`config.mk`:
```
export PLATFORM = ihp-sg13g2
export DESIGN_NAME = qpu_evt_timing_queue_flat
export DESIGN_NICKNAME = d
export VERILOG_FILES = /design/src/rtl/qpu_evt_timing_queue_if.sv /design/src/rtl/qpu_evt_timing_queue.sv /design/src/flat_wrapper.sv
export SDC_FILE = /design/constraint.sdc
export NUM_CORES = 1
export LEC_CHECK = 0
export BUFFER_PORTS_ARGS = -buffer_cell sg13g2_buf_2
export CAP_MARGIN = 20
export CORE_ASPECT_RATIO = 1.4
export CORE_MARGIN = 20
export CORE_UTILIZATION = 50
export DETAILED_ROUTE_END_ITERATION = 16
export HOLD_SLACK_MARGIN = 0.06
export PLACE_DENSITY = 0.73
export SETUP_SLACK_MARGIN = 0.5
export SLEW_MARGIN = 20
export SYNTH_ARGS = -nofsm -noshare
export SYNTH_HDL_FRONTEND = slang
export SYNTH_SLANG_ARGS = --single-unit
```
`constraint.sdc`:
```
create_clock -name clk -period 2.1 [get_ports clk]
set_input_delay 0.42 -clock clk [delete_from_list [all_inputs] [get_ports clk]]
set_output_delay 0.42 -clock clk [all_outputs]
set_load 0.02 [all_outputs]
```
`src/rtl/qpu_evt_timing_queue_if.sv`:
```
// QIU write-back handshake carrying timestamped events into the timing queue.
`timescale 1ns/1ps
interface qpu_evt_timing_queue_if #(
    parameter int EDATA_W  = 64,
    parameter int OPRAND_W = 10,
    parameter int TIME_W   = 32
);
    logic                evq_i_valid;
    logic                evq_i_ready;
    logic [EDATA_W-1:0]  evq_i_edata;
    logic [OPRAND_W-1:0] evq_i_oprand;
    logic [TIME_W-1:0]   evq_i_tdata;

    // Producer side (QIU or testbench)
    modport master (
        output evq_i_valid,
        output evq_i_edata,
        output evq_i_oprand,
        output evq_i_tdata,
        input  evq_i_ready
    );

    // Consumer side (timing queue)
    modport slave (
        input  evq_i_valid,
        input  evq_i_edata,
        input  evq_i_oprand,
        input  evq_i_tdata,
        output evq_i_ready
    );
endinterface

```
`src/rtl/qpu_evt_timing_queue.sv`:
```
// QPU event timing queue: buffers timestamped events in an in-order FIFO,
// runs the QPU timeline and releases the head event when its timestamp is
// reached, flagging events that were already overdue when they got there.
`timescale 1ns/1ps
module qpu_evt_timing_queue #(
    parameter int EDATA_W  = 64,
    parameter int OPRAND_W = 10,
    parameter int TIME_W   = 32,
    parameter int DEPTH    = 8,
    parameter int CNT_W    = 4
) (
    input  logic                 clk,
    input  logic                 rst_n,
    qpu_evt_timing_queue_if.slave evq_i,
    input  logic                 time_en,
    input  logic                 time_clr,
    input  logic                 flush,
    input  logic                 late_clr,
    output logic                 evq_o_valid,
    output logic [EDATA_W-1:0]   evq_o_edata,
    output logic [OPRAND_W-1:0]  evq_o_oprand,
    output logic                 evq_o_late,
    output logic [TIME_W-1:0]    evq_timer,
    output logic [CNT_W-1:0]     evq_count,
    output logic                 evq_late_err
);

    localparam int AW = $clog2(DEPTH);

    // Pointers carry one extra wrap bit so full and empty can be told apart
    logic [AW:0]          wr_ptr;
    logic [AW:0]          rd_ptr;
    logic [AW-1:0]        wr_idx;
    logic [AW-1:0]        rd_idx;

    logic [EDATA_W-1:0]   mem_edata  [DEPTH];
    logic [OPRAND_W-1:0]  mem_oprand [DEPTH];
    logic [TIME_W-1:0]    mem_tdata  [DEPTH];

    logic                 full;
    logic                 empty;
    logic                 push;
    logic                 pop;
    logic                 head_late;
    logic [TIME_W-1:0]    head_tdata;

    assign wr_idx     = wr_ptr[AW-1:0];
    assign rd_idx     = rd_ptr[AW-1:0];
    assign full       = (wr_ptr[AW] != rd_ptr[AW]) && (wr_idx == rd_idx);
    assign empty      = (wr_ptr == rd_ptr);

    // Full is judged on registered state only, so a same-cycle pop never frees a slot
    assign evq_i.evq_i_ready = ~full & ~flush;
    assign push       = evq_i.evq_i_valid & ~full & ~flush;

    // The head is compared against the timer value before this cycle's increment
    assign head_tdata = mem_tdata[rd_idx];
    assign head_late  = (head_tdata < evq_timer);
    assign pop        = ~empty & ~flush & (head_tdata <= evq_timer);

    assign evq_count  = CNT_W'(wr_ptr - rd_ptr);

    // Timeline counter: clear has priority, otherwise count while enabled (wraps naturally)
    always_ff @(posedge clk or negedge rst_n) begin
        if (!rst_n) begin
            evq_timer <= '0;
        end else if (time_clr) begin
            evq_timer <= '0;
        end else if (time_en) begin
            evq_timer <= evq_timer + 1'b1;
        end
    end

    // FIFO pointers: flush discards everything queued, otherwise push and pop independently
    always_ff @(posedge clk or negedge rst_n) begin
        if (!rst_n) begin
            wr_ptr <= '0;
            rd_ptr <= '0;
        end else if (flush) begin
            rd_ptr <= wr_ptr;
        end else begin
            if (push) begin
                wr_ptr <= wr_ptr + 1'b1;
            end
            if (pop) begin
                rd_ptr <= rd_ptr + 1'b1;
            end
        end
    end

    // Event storage; contents are only meaningful between the pointers, so no reset is needed
    always_ff @(posedge clk) begin
        if (push) begin
            mem_edata[wr_idx]  <= evq_i.evq_i_edata;
            mem_oprand[wr_idx] <= evq_i.evq_i_oprand;
            mem_tdata[wr_idx]  <= evq_i.evq_i_tdata;
        end
    end

    // Issue register: one-cycle valid pulse, payload holds its last issued value
    always_ff @(posedge clk or negedge rst_n) begin
        if (!rst_n) begin
            evq_o_valid  <= 1'b0;
            evq_o_edata  <= '0;
            evq_o_oprand <= '0;
            evq_o_late   <= 1'b0;
        end else begin
            evq_o_valid <= pop;
            if (pop) begin
                evq_o_edata  <= mem_edata[rd_idx];
                evq_o_oprand <= mem_oprand[rd_idx];
                evq_o_late   <= head_late;
            end
        end
    end

    // Sticky late flag: a late issue beats a simultaneous clear
    always_ff @(posedge clk or negedge rst_n) begin
        if (!rst_n) begin
            evq_late_err <= 1'b0;
        end else if (pop && head_late) begin
            evq_late_err <= 1'b1;
        end else if (late_clr) begin
            evq_late_err <= 1'b0;
        end
    end

endmodule

```
`src/flat_wrapper.sv`:
```
// flat-port wrapper written by rule: the top's interface ports become plain ports
module qpu_evt_timing_queue_flat 
#(
    parameter int EDATA_W  = 64,
    parameter int OPRAND_W = 10,
    parameter int TIME_W   = 32,
    parameter int DEPTH    = 8,
    parameter int CNT_W    = 4
)
  (clk, rst_n, time_en, time_clr, flush, late_clr, evq_o_valid, evq_o_edata, evq_o_oprand, evq_o_late, evq_timer, evq_count, evq_late_err, evq_i_evq_i_valid, evq_i_evq_i_edata, evq_i_evq_i_oprand, evq_i_evq_i_tdata, evq_i_evq_i_ready);
  qpu_evt_timing_queue_if #(.EDATA_W(EDATA_W), .OPRAND_W(OPRAND_W), .TIME_W(TIME_W)) evq_i_i ();
  input  logic clk;
  input  logic rst_n;
  input  logic time_en;
  input  logic time_clr;
  input  logic flush;
  input  logic late_clr;
  output logic evq_o_valid;
  output logic [EDATA_W-1:0] evq_o_edata;
  output logic [OPRAND_W-1:0] evq_o_oprand;
  output logic evq_o_late;
  output logic [TIME_W-1:0] evq_timer;
  output logic [CNT_W-1:0] evq_count;
  output logic evq_late_err;
  input wire logic [$bits(evq_i_i.evq_i_valid)-1:0] evq_i_evq_i_valid;
  input wire logic [$bits(evq_i_i.evq_i_edata)-1:0] evq_i_evq_i_edata;
  input wire logic [$bits(evq_i_i.evq_i_oprand)-1:0] evq_i_evq_i_oprand;
  input wire logic [$bits(evq_i_i.evq_i_tdata)-1:0] evq_i_evq_i_tdata;
  output wire logic [$bits(evq_i_i.evq_i_ready)-1:0] evq_i_evq_i_ready;
  assign evq_i_i.evq_i_valid = evq_i_evq_i_valid;
  assign evq_i_i.evq_i_edata = evq_i_evq_i_edata;
  assign evq_i_i.evq_i_oprand = evq_i_evq_i_oprand;
  assign evq_i_i.evq_i_tdata = evq_i_evq_i_tdata;
  assign evq_i_evq_i_ready = evq_i_i.evq_i_ready;
  qpu_evt_timing_queue #(.EDATA_W(EDATA_W), .OPRAND_W(OPRAND_W), .TIME_W(TIME_W), .DEPTH(DEPTH), .CNT_W(CNT_W)) u_core (.clk(clk), .rst_n(rst_n), .evq_i(evq_i_i), .time_en(time_en), .time_clr(time_clr), .flush(flush), .late_clr(late_clr), .evq_o_valid(evq_o_valid), .evq_o_edata(evq_o_edata), .evq_o_oprand(evq_o_oprand), .evq_o_late(evq_o_late), .evq_timer(evq_timer), .evq_count(evq_count), .evq_late_err(evq_late_err));
endmodule
```
Yosys cells after proc, flatten, opt, wreduce, memory -nomap -nowiden. Memories as Yosys holds them, arrays and structs flattened. A register that Yosys moved wholly into a read port is not among the register bits. Index checks and enable logic that the tools add are counted.

Equality and inequality tests: 3. Multiplexer cells: 8. Bitwise operators: 8. Reductions and logical operators: 8. Order comparisons: 2. $add $sub $neg: 4.

Operators by type and width (number): two-way mux 32 bit (2); adder 32 x 1 -> 32 bit, second input constant (1); <= comparator 32 bit (1); < comparator 32 bit (1); adder 4 x 1 -> 4 bit, second input constant (2); two-way mux 4 bit (2); nonzero test 2 bit (3); AND 1 bit (5); == test 4 bit (1); two-way mux 1 bit (4); subtractor 4 bit (1); == test 3 bit (1); NOT 1 bit (3); logical AND 1 bit (2); zero test 1 bit (2); AND reduction 2 bit (1); != test 1 bit (1).

Register bits: 43. Bits in writable memories: 848. Input bits: 113. Memories: 3. Output and inout bits: 114.

Memories: u_core.mem_edata (depth 8, width 64, rd ports 1, clocked after Yosys merged registers in 1, write ports 1, RTL line qpu_evt_timing_queue.sv:36) `logic [EDATA_W-1:0] mem_edata [DEPTH];`; u_core.mem_tdata (depth 8, width 32, rd ports 1, clocked after Yosys merged registers in 0, write ports 1, RTL line qpu_evt_timing_queue.sv:38) `logic [TIME_W-1:0] mem_tdata [DEPTH];`; u_core.mem_oprand (depth 8, width 10, rd ports 1, clocked after Yosys merged registers in 1, write ports 1, RTL line qpu_evt_timing_queue.sv:37) `logic [OPRAND_W-1:0] mem_oprand [DEPTH];`.

Depth between registers and ports, before layout. Gate-level depths: netlist (run 1).

Depth in word-level cells: 7. Gate-level depth with buffers: 18. Gate-level depth less buffers: 11.

Worst setup path after synthesis (run 1). Ideal clock, no wire load.

Kind: flip-flop to flip-flop. From: register u_core.rd_ptr[0]. To: register u_core.rd_ptr[2]. Buffers on the path: 7. Setup time: 0.118 ns. Slack: -0.118 ns. Cell stages (with the launch flop): 19. Arrival time: 2.099 ns. Required time: 1.982 ns. Cell sequence: dfrbpq_1 > buf_8 > buf_16 > buf_16 > buf_16 > mux4_1 > mux2_1 > a22oi_1 > nand3b_1 > a22oi_1 > a221oi_1 > a21oi_2 > or4_1 > buf_2 > o21ai_1 > buf_8 > buf_16 > mux2_1 > nand2_1.

Word-level cells in the longest chain between the ends: 5. Elaborated cells on any way between the ends: 10. Classes of those cells: add/sub: 1; order compare: 1; eq/ne: 1; mux: 2; bitwise: 3; reduce/logical: 1; memory: 1.

RTL lines: start: declaration (RTL line qpu_evt_timing_queue.sv:32) `logic [AW:0] rd_ptr;`; start signal: assignment (RTL line qpu_evt_timing_queue.sv:80) `rd_ptr <= wr_ptr;`; start signal: assignment (RTL line qpu_evt_timing_queue.sv:86) `rd_ptr <= rd_ptr + 1'b1;`; parallel branches: the longest is 5 deep, another holds memory read (8 x 32 bit).

Several ways; the timed one is not identified. The select of a mux whose other input is x is not followed. A chain may end at the register's enable or synchronous reset.

Final worst setup path (run 1).
From: register u_core.rd_ptr[0]. To: register u_core.evq_o_late.

Word-level cells in the longest chain between the ends: 4. Elaborated cells on any way between the ends: 7. Classes of those cells: order compare: 2; eq/ne: 1; bitwise: 3; memory: 1.

RTL lines: parallel branches: the longest is 4 deep, another holds memory read (8 x 32 bit); end signal: assignment (RTL line qpu_evt_timing_queue.sv:112) `evq_o_late <= head_late;`; end: declaration (RTL line qpu_evt_timing_queue.sv:22) `output logic evq_o_late,`.

Several ways; the timed one is not identified.

==> impl_metrics.ini, run 1 <==
[outcome]
status = finished with violations
violations = max-fanout violations, negative setup slack

[placement]
gp_congestion = 0.500
port-buffer-count = 226
dp_hpwl_um = 113000
placed_area_um2 = 92900

[floorplanning]
initial_utilization = 0.504
die_area_um2 = 196000
fp.dieH_um = 516
nWellTaps = 0
ios = 227
std_cell_rows = 125
core_area_um2 = 160000
die_w_um = 380

[detailed_routing]
drc = 0
wire_per_inst_um = 32.6
ant_nets = 0
drt-initial-drc-count = 1071
wl_um = 153000
vias = 27200
drt-pass1-iter-count = 5
routed_via_density = 5.82

[setup_path]
path_max_fanout = 8
worst_r2r_endpoint = u_core.evq_o_late
rrSetupSlack_ns = -0.59
crit_start = u_core.rd_ptr[0]
cp.arrival_ns = 2.98
timing.critical_path.to_type = register
crit_end = u_core.evq_o_late
worstSetupPathType = reg2reg
startpoint_type = register
reg2regPathDepth = 22
critical_path_required_ns = 2.39
r2r-start = u_core.rd_ptr[0]

[global_route]
grt_pass1_vias = 29800
grt_usage = 0.0999
antenna_found_initial = 0
grt_pass1_wl_um = 229000
grt_max_degree = 17
overflow = 0

[finish]
layout-drive-gt1-share = 0.186
num_antenna_cells = 0
final_nets = 4787
syn2layout_area_growth_pct = 29.4
fin_area_um2 = 105000

[clock_network]
htreeDepth = 5
cts_buffers = 170
cts_root_buf = buf_16
clk_latency_ns = 0.41
cts_tree = built
cts.sinks = 965
hold_buffers = 0
ctsLongestPathBuffers = 4
clkTransAtPathRegs_ns = 0.02

[power]
seqPwrFrac = 0.474
combPwrFrac = 0.312
max-vdd-ir-drop_mv = 18.0
cellPowerDensity_nw_per_um2 = 804
switching_power_uw = 19000
p_clk_frac = 0.215
p_int_uw = 65100
swShare = 0.226
leakage_uw = 4.46

[timing]
setup_viol_count_final = 81
drv_fanout = 1
fin_skew_ns = 0.0182
tightest_slew_ns = 0.426
setup_tns_ns = -39.78
setup_ws_ns = -0.594
rsz0062_at_grt = true
fin_crit_sh = 1.28
fmax_mhz = 371
hold_viol_final = 0
finalWorstPathRequiredPeriod_ns = 2.69
report.final.slew_viol_count = 0
relSlewSlack = 0.830

[synthesis]
syn_area_per_cell_um2 = 26.4
synth-seq-area-share = 0.585
synthDistinctLibCells = 38
syn_area_um2 = 80800
ys_ff_latch = 965
ys.flop_type = dfrbpq_1
netlist_instances = 3059
yosys_warnings = 1

[worst_hold_path]
worstHoldStart = time_clr
hold_class = in2reg

[run]
max_cap_violations = 0
==> power groups by stage <==
stage | registers [uW] | logic [uW] | clock network [uW]
finish | 39800 | 26200 | 18100
global route | 40500 | 28100 | 18900
CTS | 39800 | 24300 | 18200
floorplan | 39100 | 16100 | 0
detailed placement | 40000 | 22600 | 0
global placement | 39800 | 22200 | 0
==> layer usage <==
metal   wire length (um)  global-route usage  vias to the layer above
Metal5                 0                   0                        -
Metal4              3040             0.00281                        0
Metal3             63300               0.153                      341
Metal2             86400               0.254                    12500
Metal1                 -                   -                    14400
==> sequential cells by signal, summed over array words and instances, names as in the netlist <==
name                 cells
u_core.evq_o_late        1
u_core.evq_o_valid       1
u_core.evq_o_edata      64
u_core.mem_edata       512
u_core.rd_ptr            4
u_core.mem_tdata       256
u_core.evq_late_err      1
u_core.mem_oprand       80
u_core.wr_ptr            4
u_core.evq_timer        32
u_core.evq_o_oprand     10
==> cell families (layout without fill, tap and decap cells) <==
logic type,after synthesis,after routing,share of synthesized area
mux,1107,1107,0.297
flops,965,965,0.585
buf+inv,364,1138,0.0454
simple gates,360,360,0.0382
compound gates,201,201,0.0235
xor+xnor,61,61,0.0110
other cells,1,848,0.0000898
==> worst max-delay path: stages (launching register included) <==
cell	delay, ns
dfrbpq_2	0.20
buf_8	0.10
buf_4	0.11
mux2_1	0.16
mux4_1	0.20
nand2b_1	0.09
a221oi_1	0.19
and4_2	0.27
nand4_1	0.18
buf_2	0.12
a21oi_2	0.07
or4_1	0.10
buf_1	0.08
buf_2	0.08
buf_2	0.08
buf_2	0.07
buf_2	0.07
buf_2	0.07
buf_2	0.06
buf_2	0.07
buf_8	0.07
nor2_2	0.02
a21o_1	0.10
==> cell usage after synthesis (24+ instances only) <==
library cell | instances | share of area
a21oi_1 | 168 | 0.019
and2_1 | 85 | 0.0095
buf_1 | 185 | 0.017
buf_2 | 65 | 0.0073
buf_4 | 49 | 0.0088
buf_8 | 24 | 0.0070
dfrbpq_1 | 965 | 0.58
inv_1 | 35 | 0.0024
mux2_1 | 910 | 0.20
mux4_1 | 196 | 0.092
nand2_1 | 34 | 0.0031
nor2_1 | 143 | 0.013
xnor2_1 | 54 | 0.0097
==> placed cells by master, fill, tap and decap left out, types with 5 or more instances in the layout <==
master,count
buf_2,298
buf_8,102
a22oi_1,7
a221oi_1,5
nor3_1,7
mux2_1,908
nor2_2,77
nor4_1,5
nor2_1,67
buf_4,43
nand4_1,11
nor2b_2,5
buf_1,401
xnor2_1,54
inv_1,34
nand2b_1,14
and2_1,83
a21oi_1,105
a21o_1,8
tiehi,848
nor4_2,5
and4_1,5
xor2_1,7
nor2b_1,7
mux4_1,196
dfrbpq_1,962
a21oi_2,64
nand2_1,31
nand3_1,20
or2_1,7
o21ai_1,12
buf_16,259
==> final cells by class <==
type / count / area [um^2]
fill: 6903 / 55800
sequential: 965 / 47300
multi-input combinational: 1729 / 30600
timing repair buffer: 925 / 12300
clock buffer: 178 / 8050
tie: 848 / 6150
inverter: 35 / 192
==> worst min-delay path by stage <==
stage | cells after the start | slack (ns) | end
global route | 2 | 0.1 | u_core.evq_timer[0]
CTS | 2 | 0.09 | u_core.evq_timer[0]
detailed placement | 2 | 0.29 | u_core.evq_o_edata[21]
finish | 2 | 0.20 | u_core.evq_timer[6]
floorplan | 1 | 0.28 | u_core.wr_ptr[3]
global placement | 2 | 0.29 | u_core.evq_late_err
==> timing repair <==
| item | CTS | global route |
|---|---|---|
| pin swaps | 14 | 15 |
| setup buffers | 25 | 24 |
| endpoints found under the setup margin | 947 | 950 |
| endpoints found under the hold margin | 0 | 0 |
| resized for setup | 154 | 224 |
==> through the flow <==
stage / setup slack (ns) / hold slack [ns] / util / std cells / total power [uW]
4_1_cts: -0.428 / 0.0948 / 0.638 / 4656 / 82400
2_1_floorplan: -0.0724 / 0.281 / - / 3906 / 55200
3_3_place_gp: -0.581 / 0.287 / 0.579 / 4452 / 62000
5_1_grt: -0.728 / 0.0969 / 0.652 / 4680 / 87500
6_report: -0.594 / 0.197 / 0.652 / 4680 / 84100
3_5_place_dp: -0.865 / 0.293 / 0.579 / 4453 / 62600
Note: power is estimated with default switching activity, not from simulation.
==> run 2: changes to the inputs <==
--- a/config.mk
+++ b/config.mk
@@ -5,14 +5,14 @@
 export SDC_FILE = /design/constraint.sdc
 export NUM_CORES = 1
 export LEC_CHECK = 0
-export BUFFER_PORTS_ARGS = -buffer_cell sg13g2_buf_2
 export CAP_MARGIN = 20
 export CORE_ASPECT_RATIO = 1.4
 export CORE_MARGIN = 20
 export CORE_UTILIZATION = 50
 export DETAILED_ROUTE_END_ITERATION = 16
+export DONT_BUFFER_PORTS = 1
 export HOLD_SLACK_MARGIN = 0.06
-export PLACE_DENSITY = 0.73
+export PLACE_DENSITY = 0.71
 export SETUP_SLACK_MARGIN = 0.5
 export SLEW_MARGIN = 20
 export SYNTH_ARGS = -nofsm -noshare
==> impl_metrics.ini, run 2 (same netlist as run 1, synthesis figures left out) <==
[global_route]
grt_max_degree = 118
grt_usage = 0.0992
grt_pass1_vias = 28900
overflow = 0
antenna_found_initial = 2
use_metal2 = 0.253
grt-busiest-layer = Metal2
grt_pass1_wl_um = 226000
use_metal3 = 0.152
grt_use_metal4 = 0.00156

[floorplanning]
nWellTaps = 0
die_area_um2 = 196000
fp.dieH_um = 516
die_w_um = 380
std_cell_rows = 125
core_area_um2 = 160000
ios = 227
initial_utilization = 0.504

[placement]
gp_congestion = 0.499
placed_area_um2 = 89600
port-buffer-count = 0
pre_cts_slack_ns = -0.466
dp_hpwl_um = 107000

[timing]
setup_tns_ns = -30.65
hold_viol_final = 0
setup_viol_count_final = 81
finalWorstPathRequiredPeriod_ns = 2.56
fin_skew_ns = 0.0123
fin_crit_sh = 1.22
setup_ws_ns = -0.459
fmax_mhz = 391
rsz0062_at_grt = true
drv_fanout = 1
tightest_slew_ns = 0.432
report.final.slew_viol_count = 0
fin_hold_ws_ns = 0.143
relSlewSlack = 0.828

[outcome]
status = finished with violations
violations = max-fanout violations, negative setup slack

[clock_network]
cts_buffers = 170
htreeDepth = 5
clk_latency_ns = 0.41
cts.sinks = 965
cts_root_buf = buf_16
clkTransAtPathRegs_ns = 0.03
cts_tree = built
ctsLongestPathBuffers = 4

[finish]
top_regs = u_core.mem_edata: 512 flops, u_core.mem_tdata: 256 flops, u_core.mem_oprand: 80 flops
final_nets = 4610
post-route-util = 0.652
regMostFlops = u_core.mem_edata
layout_common_cells = 963 x dfrbpq_1, 903 x mux2_1, 848 x tiehi, 326 x buf_1, 277 x buf_16
fin_area_um2 = 105000
multiInputGateArea_um2 = 30500
largest_reg_flops = 512
final_common_cell = dfrbpq_1
layout-drive-gt1-share = 0.136
seq_area_um2 = 47300
fill_cells = 6693
syn2layout_area_growth_pct = 29.4

[setup_path]
cp_slowest_cell = or4_1
cp.arrival_ns = 2.85
crit_family = buffers and inverters
worst_r2r_endpoint = u_core.evq_o_late
cp_cell_sequence = buf_16 > buf_8 > buf_4 > mux2_1 > nor2_1 > or4_1 > and2_1 > nor4_2 > buf_2 > nand4_1 > a21oi_2 > or4_1 > buf_1 > buf_1 > buf_1 > buf_1 > buf_1 > buf_1 > buf_1 > buf_2 > nor2_2 > a21o_1
crit_top_cell = buf_1
rrSetupSlack_ns = -0.46
worstSetupPathType = reg2reg
slowest_delay_ns = 0.27
reg2regPathDepth = 22
r2r-start = u_core.rd_ptr[0]
timing.critical_path.to_type = register
crit_buf_inv = 12
startpoint_type = register
critical_path_required_ns = 2.39
path_max_fanout = 8

[detailed_routing]
drt-pass1-iter-count = 4
drt-initial-drc-count = 1167
drt-metal2-wl_um = 87700
wire_per_inst_um = 34.2
routed_via_density = 5.97
wl_metal4_um = 2380
wl_metal3_um = 64200
drc = 0
vias = 26900
wl_um = 154000
ant_nets = 0

[run]
max_cap_violations = 0

[power]
max-vdd-ir-drop_mv = 19.3
leakage_uw = 4.51
cellPowerDensity_nw_per_um2 = 796

[worst_hold_path]
min_to = u_core.mem_edata[0][55]
holdPathStages = 1
worstHoldStart = evq_i_evq_i_edata[55]
hold_class = in2reg
-- run 2: changes by cell type in the layout (fill, tap and decap cells not counted), moves of 5 or more --
cell / previous run / this run
a21oi_1: 105 / 110
a21oi_2: 64 / 59
antennanp: 0 / 8
buf_1: 401 / 326
buf_16: 259 / 277
buf_2: 298 / 54
buf_4: 43 / 36
dlygate4sd3_1: 0 / 135
mux2_1: 908 / 903
mux2_2: 3 / 8
nor2_1: 67 / 85
nor2_2: 77 / 59
-- run 2: routing by layer --
metal	vias to the layer above	share of wire
Metal5	-	0
Metal4	0	0.015
Metal3	290	0.42
Metal2	12600	0.57
Metal1	14100	-
-- run 2: cell type report --
| type | count | area share |
|---|---|---|
| diodes | 8 | 0.000416 |
| flip-flops and latches | 965 | 0.452 |
| clock buffers | 178 | 0.0770 |
| multi-input cells | 1729 | 0.291 |
| tie cells | 848 | 0.0588 |
| repair buffers | 748 | 0.119 |
| inverters | 35 | 0.00184 |
-- run 2: worst max path at each step --
| stage | cells after the start | endpoint | slack [ns] | start |
|---|---|---|---|---|
| finish | 22 | u_core.evq_o_late | -0.46 | u_core.rd_ptr[0] |
| global route | 19 | u_core.evq_o_edata[53] | -0.63 | u_core.rd_ptr[0] |
| CTS | 17 | u_core.evq_o_edata[46] | -0.34 | u_core.rd_ptr[0] |
| detailed placement | 17 | u_core.evq_o_edata[43] | -0.47 | u_core.rd_ptr[0] |
| global placement | 10 | u_core.evq_o_edata[32] | -0.43 | u_core.rd_ptr[2] |
| floorplan | 18 | u_core.rd_ptr[2] | -0.07 | u_core.rd_ptr[0] |
-- run 2: per-stage QoR --
step                power [uW]  std cells
floorplan                55200       3906
CTS                      81900       4434
global placement         61100       4109
finish                   83300       4511
global route             86600       4503
detailed placement       61600       4109
-- run 2: repair_timing --
action | in CTS | in global routing
setup endpoints to repair | 947 | 951
pin swaps | 28 | 12
resized for setup | 282 | 141
hold endpoints to repair | 208 | 82
setup buffers | 58 | 18
hold buffers | 89 | 46
-- run 2: worst register-to-register path, delay by kind of cell (launching register included) --
kind | cells | stage delay (ns)
muxes | 1 | 0.11
AOI/OAI and AO/OA | 2 | 0.20
buffers and inverters | 12 | 1.00
DFF | 1 | 0.23
and+or+nand+nor | 7 | 0.91
-- run 2: power by group --
part | switching [uW] | internal [uW] | total (uW)
Combinational | 9260 | 15700 | 24900
Clock | 5770 | 12300 | 18100
Sequential | 3540 | 36800 | 40300
Total | 18600 | 64700 | 83300
==> run 3: changes to the inputs <==
--- a/config.mk
+++ b/config.mk
@@ -6,13 +6,14 @@
 export NUM_CORES = 1
 export LEC_CHECK = 0
 export CAP_MARGIN = 20
-export CORE_ASPECT_RATIO = 1.4
+export CORE_ASPECT_RATIO = 0.75
 export CORE_MARGIN = 20
 export CORE_UTILIZATION = 50
 export DETAILED_ROUTE_END_ITERATION = 16
 export DONT_BUFFER_PORTS = 1
 export HOLD_SLACK_MARGIN = 0.06
 export PLACE_DENSITY = 0.71
+export REMOVE_ABC_BUFFERS = 1
 export SETUP_SLACK_MARGIN = 0.5
 export SLEW_MARGIN = 20
 export SYNTH_ARGS = -nofsm -noshare
==> impl_metrics.ini, run 3 (same netlist as run 1, synthesis figures left out) <==
[detailed_routing]
wl_um = 146000
ant_nets = 0
drc = 0
drt-initial-drc-count = 851
wire_per_inst_um = 33.4
vias = 25800
routed_via_density = 5.87
drt-metal2-wl_um = 74800
wl_metal4_um = 1280
wl_metal3_um = 70400
drt-pass1-iter-count = 4

[setup_path]
cp.arrival_ns = 2.84
worstSetupPathType = reg2reg
startpoint_type = register
r2r-start = u_core.rd_ptr[0]
rrSetupSlack_ns = -0.46
critical_path_required_ns = 2.38
timing.critical_path.to_type = register
path_max_fanout = 8
reg2regPathDepth = 22
worst_r2r_endpoint = u_core.evq_o_late

[clock_network]
ctsLongestPathBuffers = 4
htreeDepth = 5
clk_latency_ns = 0.40
cts_buffers = 170
cts_root_buf = buf_16
cts.sinks = 965
cts_tree = built
clkTransAtPathRegs_ns = 0.03

[global_route]
grt_usage = 0.0952
antenna_found_initial = 0
grt_max_degree = 118
grt_pass1_wl_um = 219000
grt_pass1_vias = 28500
overflow = 0

[floorplanning]
fp.dieH_um = 388
ios = 227
nWellTaps = 0
core_area_um2 = 159000
initial_utilization = 0.507
std_cell_rows = 91
die_area_um2 = 196000
die_w_um = 504

[timing]
report.final.slew_viol_count = 0
hold_viol_final = 0
setup_ws_ns = -0.462
fin_crit_sh = 1.22
setup_viol_count_final = 81
tightest_slew_ns = 0.451
fin_skew_ns = 0.00917
drv_fanout = 1
finalWorstPathRequiredPeriod_ns = 2.56
rsz0062_at_grt = true
relSlewSlack = 0.820
fmax_mhz = 390

[finish]
final_nets = 4499
largest_reg_flops = 512
num_antenna_cells = 0
fin_cells = 4392
post-route-util = 0.631
layout_common_cells = 963 x dfrbpq_1, 904 x mux2_1, 848 x tiehi, 360 x buf_1, 228 x buf_16
final_common_cell = dfrbpq_1
syn2layout_area_growth_pct = 24.5
layout-drive-gt1-share = 0.115
fin_area_um2 = 101000
regMostFlops = u_core.mem_edata
top_regs = u_core.mem_edata: 512 flops, u_core.mem_tdata: 256 flops, u_core.mem_oprand: 80 flops

[outcome]
violations = max-fanout violations, negative setup slack
status = finished with violations

[power]
combPwrFrac = 0.278
cellPowerDensity_nw_per_um2 = 803
swShare = 0.218
finalPower_uw = 80800
p_clk_frac = 0.224
switching_power_uw = 17600
max-vdd-ir-drop_mv = 15.1
p_int_uw = 63200
seqPwrFrac = 0.498
leakage_uw = 4.59

[placement]
gp_congestion = 0.504
dp_hpwl_um = 107000
placed_area_um2 = 90600
dp_cells = 4163
port-buffer-count = 0

[worst_hold_path]
hold_class = in2async

[run]
max_cap_violations = 0
[run 3: cell count changes in the layout (fill, tap and decap cells not counted), sizes merged]
cell,change
dlygate4sd3,-121
buf,+10
antennanp,-8
[run 3: worst max-delay path by stage]
stage,startpoint,to,slack (ns),cells after the start
after global placement,u_core.rd_ptr[0],u_core.evq_o_edata[35],-0.65,17
final,u_core.rd_ptr[0],u_core.evq_o_late,-0.46,22
after CTS,u_core.rd_ptr[0],u_core.rd_ptr[0],-0.33,16
after floorplan,u_core.rd_ptr[2],u_core.mem_edata[5][0],-9.44,8
after detailed placement,u_core.rd_ptr[0],u_core.evq_o_edata[37],-0.84,17
after global routing,u_core.rd_ptr[1],u_core.evq_late_err,-0.54,18
[run 3: routing by layer]
layer   share of wire  GRT usage  up-vias
Metal5              0          0        -
Metal1              -          -    13800
Metal3           0.48      0.168      214
Metal4         0.0087   0.000193        0
Metal2           0.51      0.217    11800
[run 3: power groups by stage]
stage | Sequential (uW) | Combinational [uW] | Clock (uW)
after floorplan | 39600 | 15800 | 0
after global placement | 40300 | 20400 | 0
after detailed placement | 40500 | 20700 | 0
after CTS | 40300 | 21800 | 18200
after global routing | 41000 | 24200 | 18900
final | 40200 | 22500 | 18100
[run 3: timing repair]
action	in CTS	in global routing
pin swaps	14	22
endpoints found under the setup margin	949	958
setup buffers	20	12
hold buffers	14	0
gates resized for setup	81	99
endpoints found under the hold margin	54	0
[run 3: cell type report]
cell class | instances | area, um^2
clock buffers | 178 | 8050
flip-flops and latches | 965 | 47300
inverters | 35 | 192
fillers | 6960 | 58900
multi-input cells | 1729 | 30100
repair buffers | 637 | 8820
tie cells | 848 | 6150
[run 3: per-stage QoR]
stage          worst slack [ns]  TNS (ns)  hold WS (ns)
3_5_place_dp             -0.835   -208.01         0.298
2_1_floorplan             -9.44  -7102.50         0.281
5_1_grt                  -0.543    -39.04        0.0624
6_report                 -0.462    -26.56         0.132
3_3_place_gp             -0.650   -192.36         0.290
4_1_cts                  -0.330    -68.45        0.0601
[run 3: worst max-delay path, stage by stage, from the launching register on]
cell and delay (ns):
dfrbpq_2 0.22, buf_8 0.10, buf_16 0.08, buf_8 0.08, mux4_1 0.22, mux2_1 0.16
and2_1 0.11, or3_1 0.16, nor4_2 0.10, buf_2 0.13, nand4_1 0.16, a21oi_2 0.09
or4_1 0.11, buf_1 0.07, buf_1 0.08, buf_1 0.08, buf_1 0.08, buf_1 0.08
buf_2 0.09, buf_8 0.07, buf_8 0.06, nor2_2 0.02, a21o_1 0.10
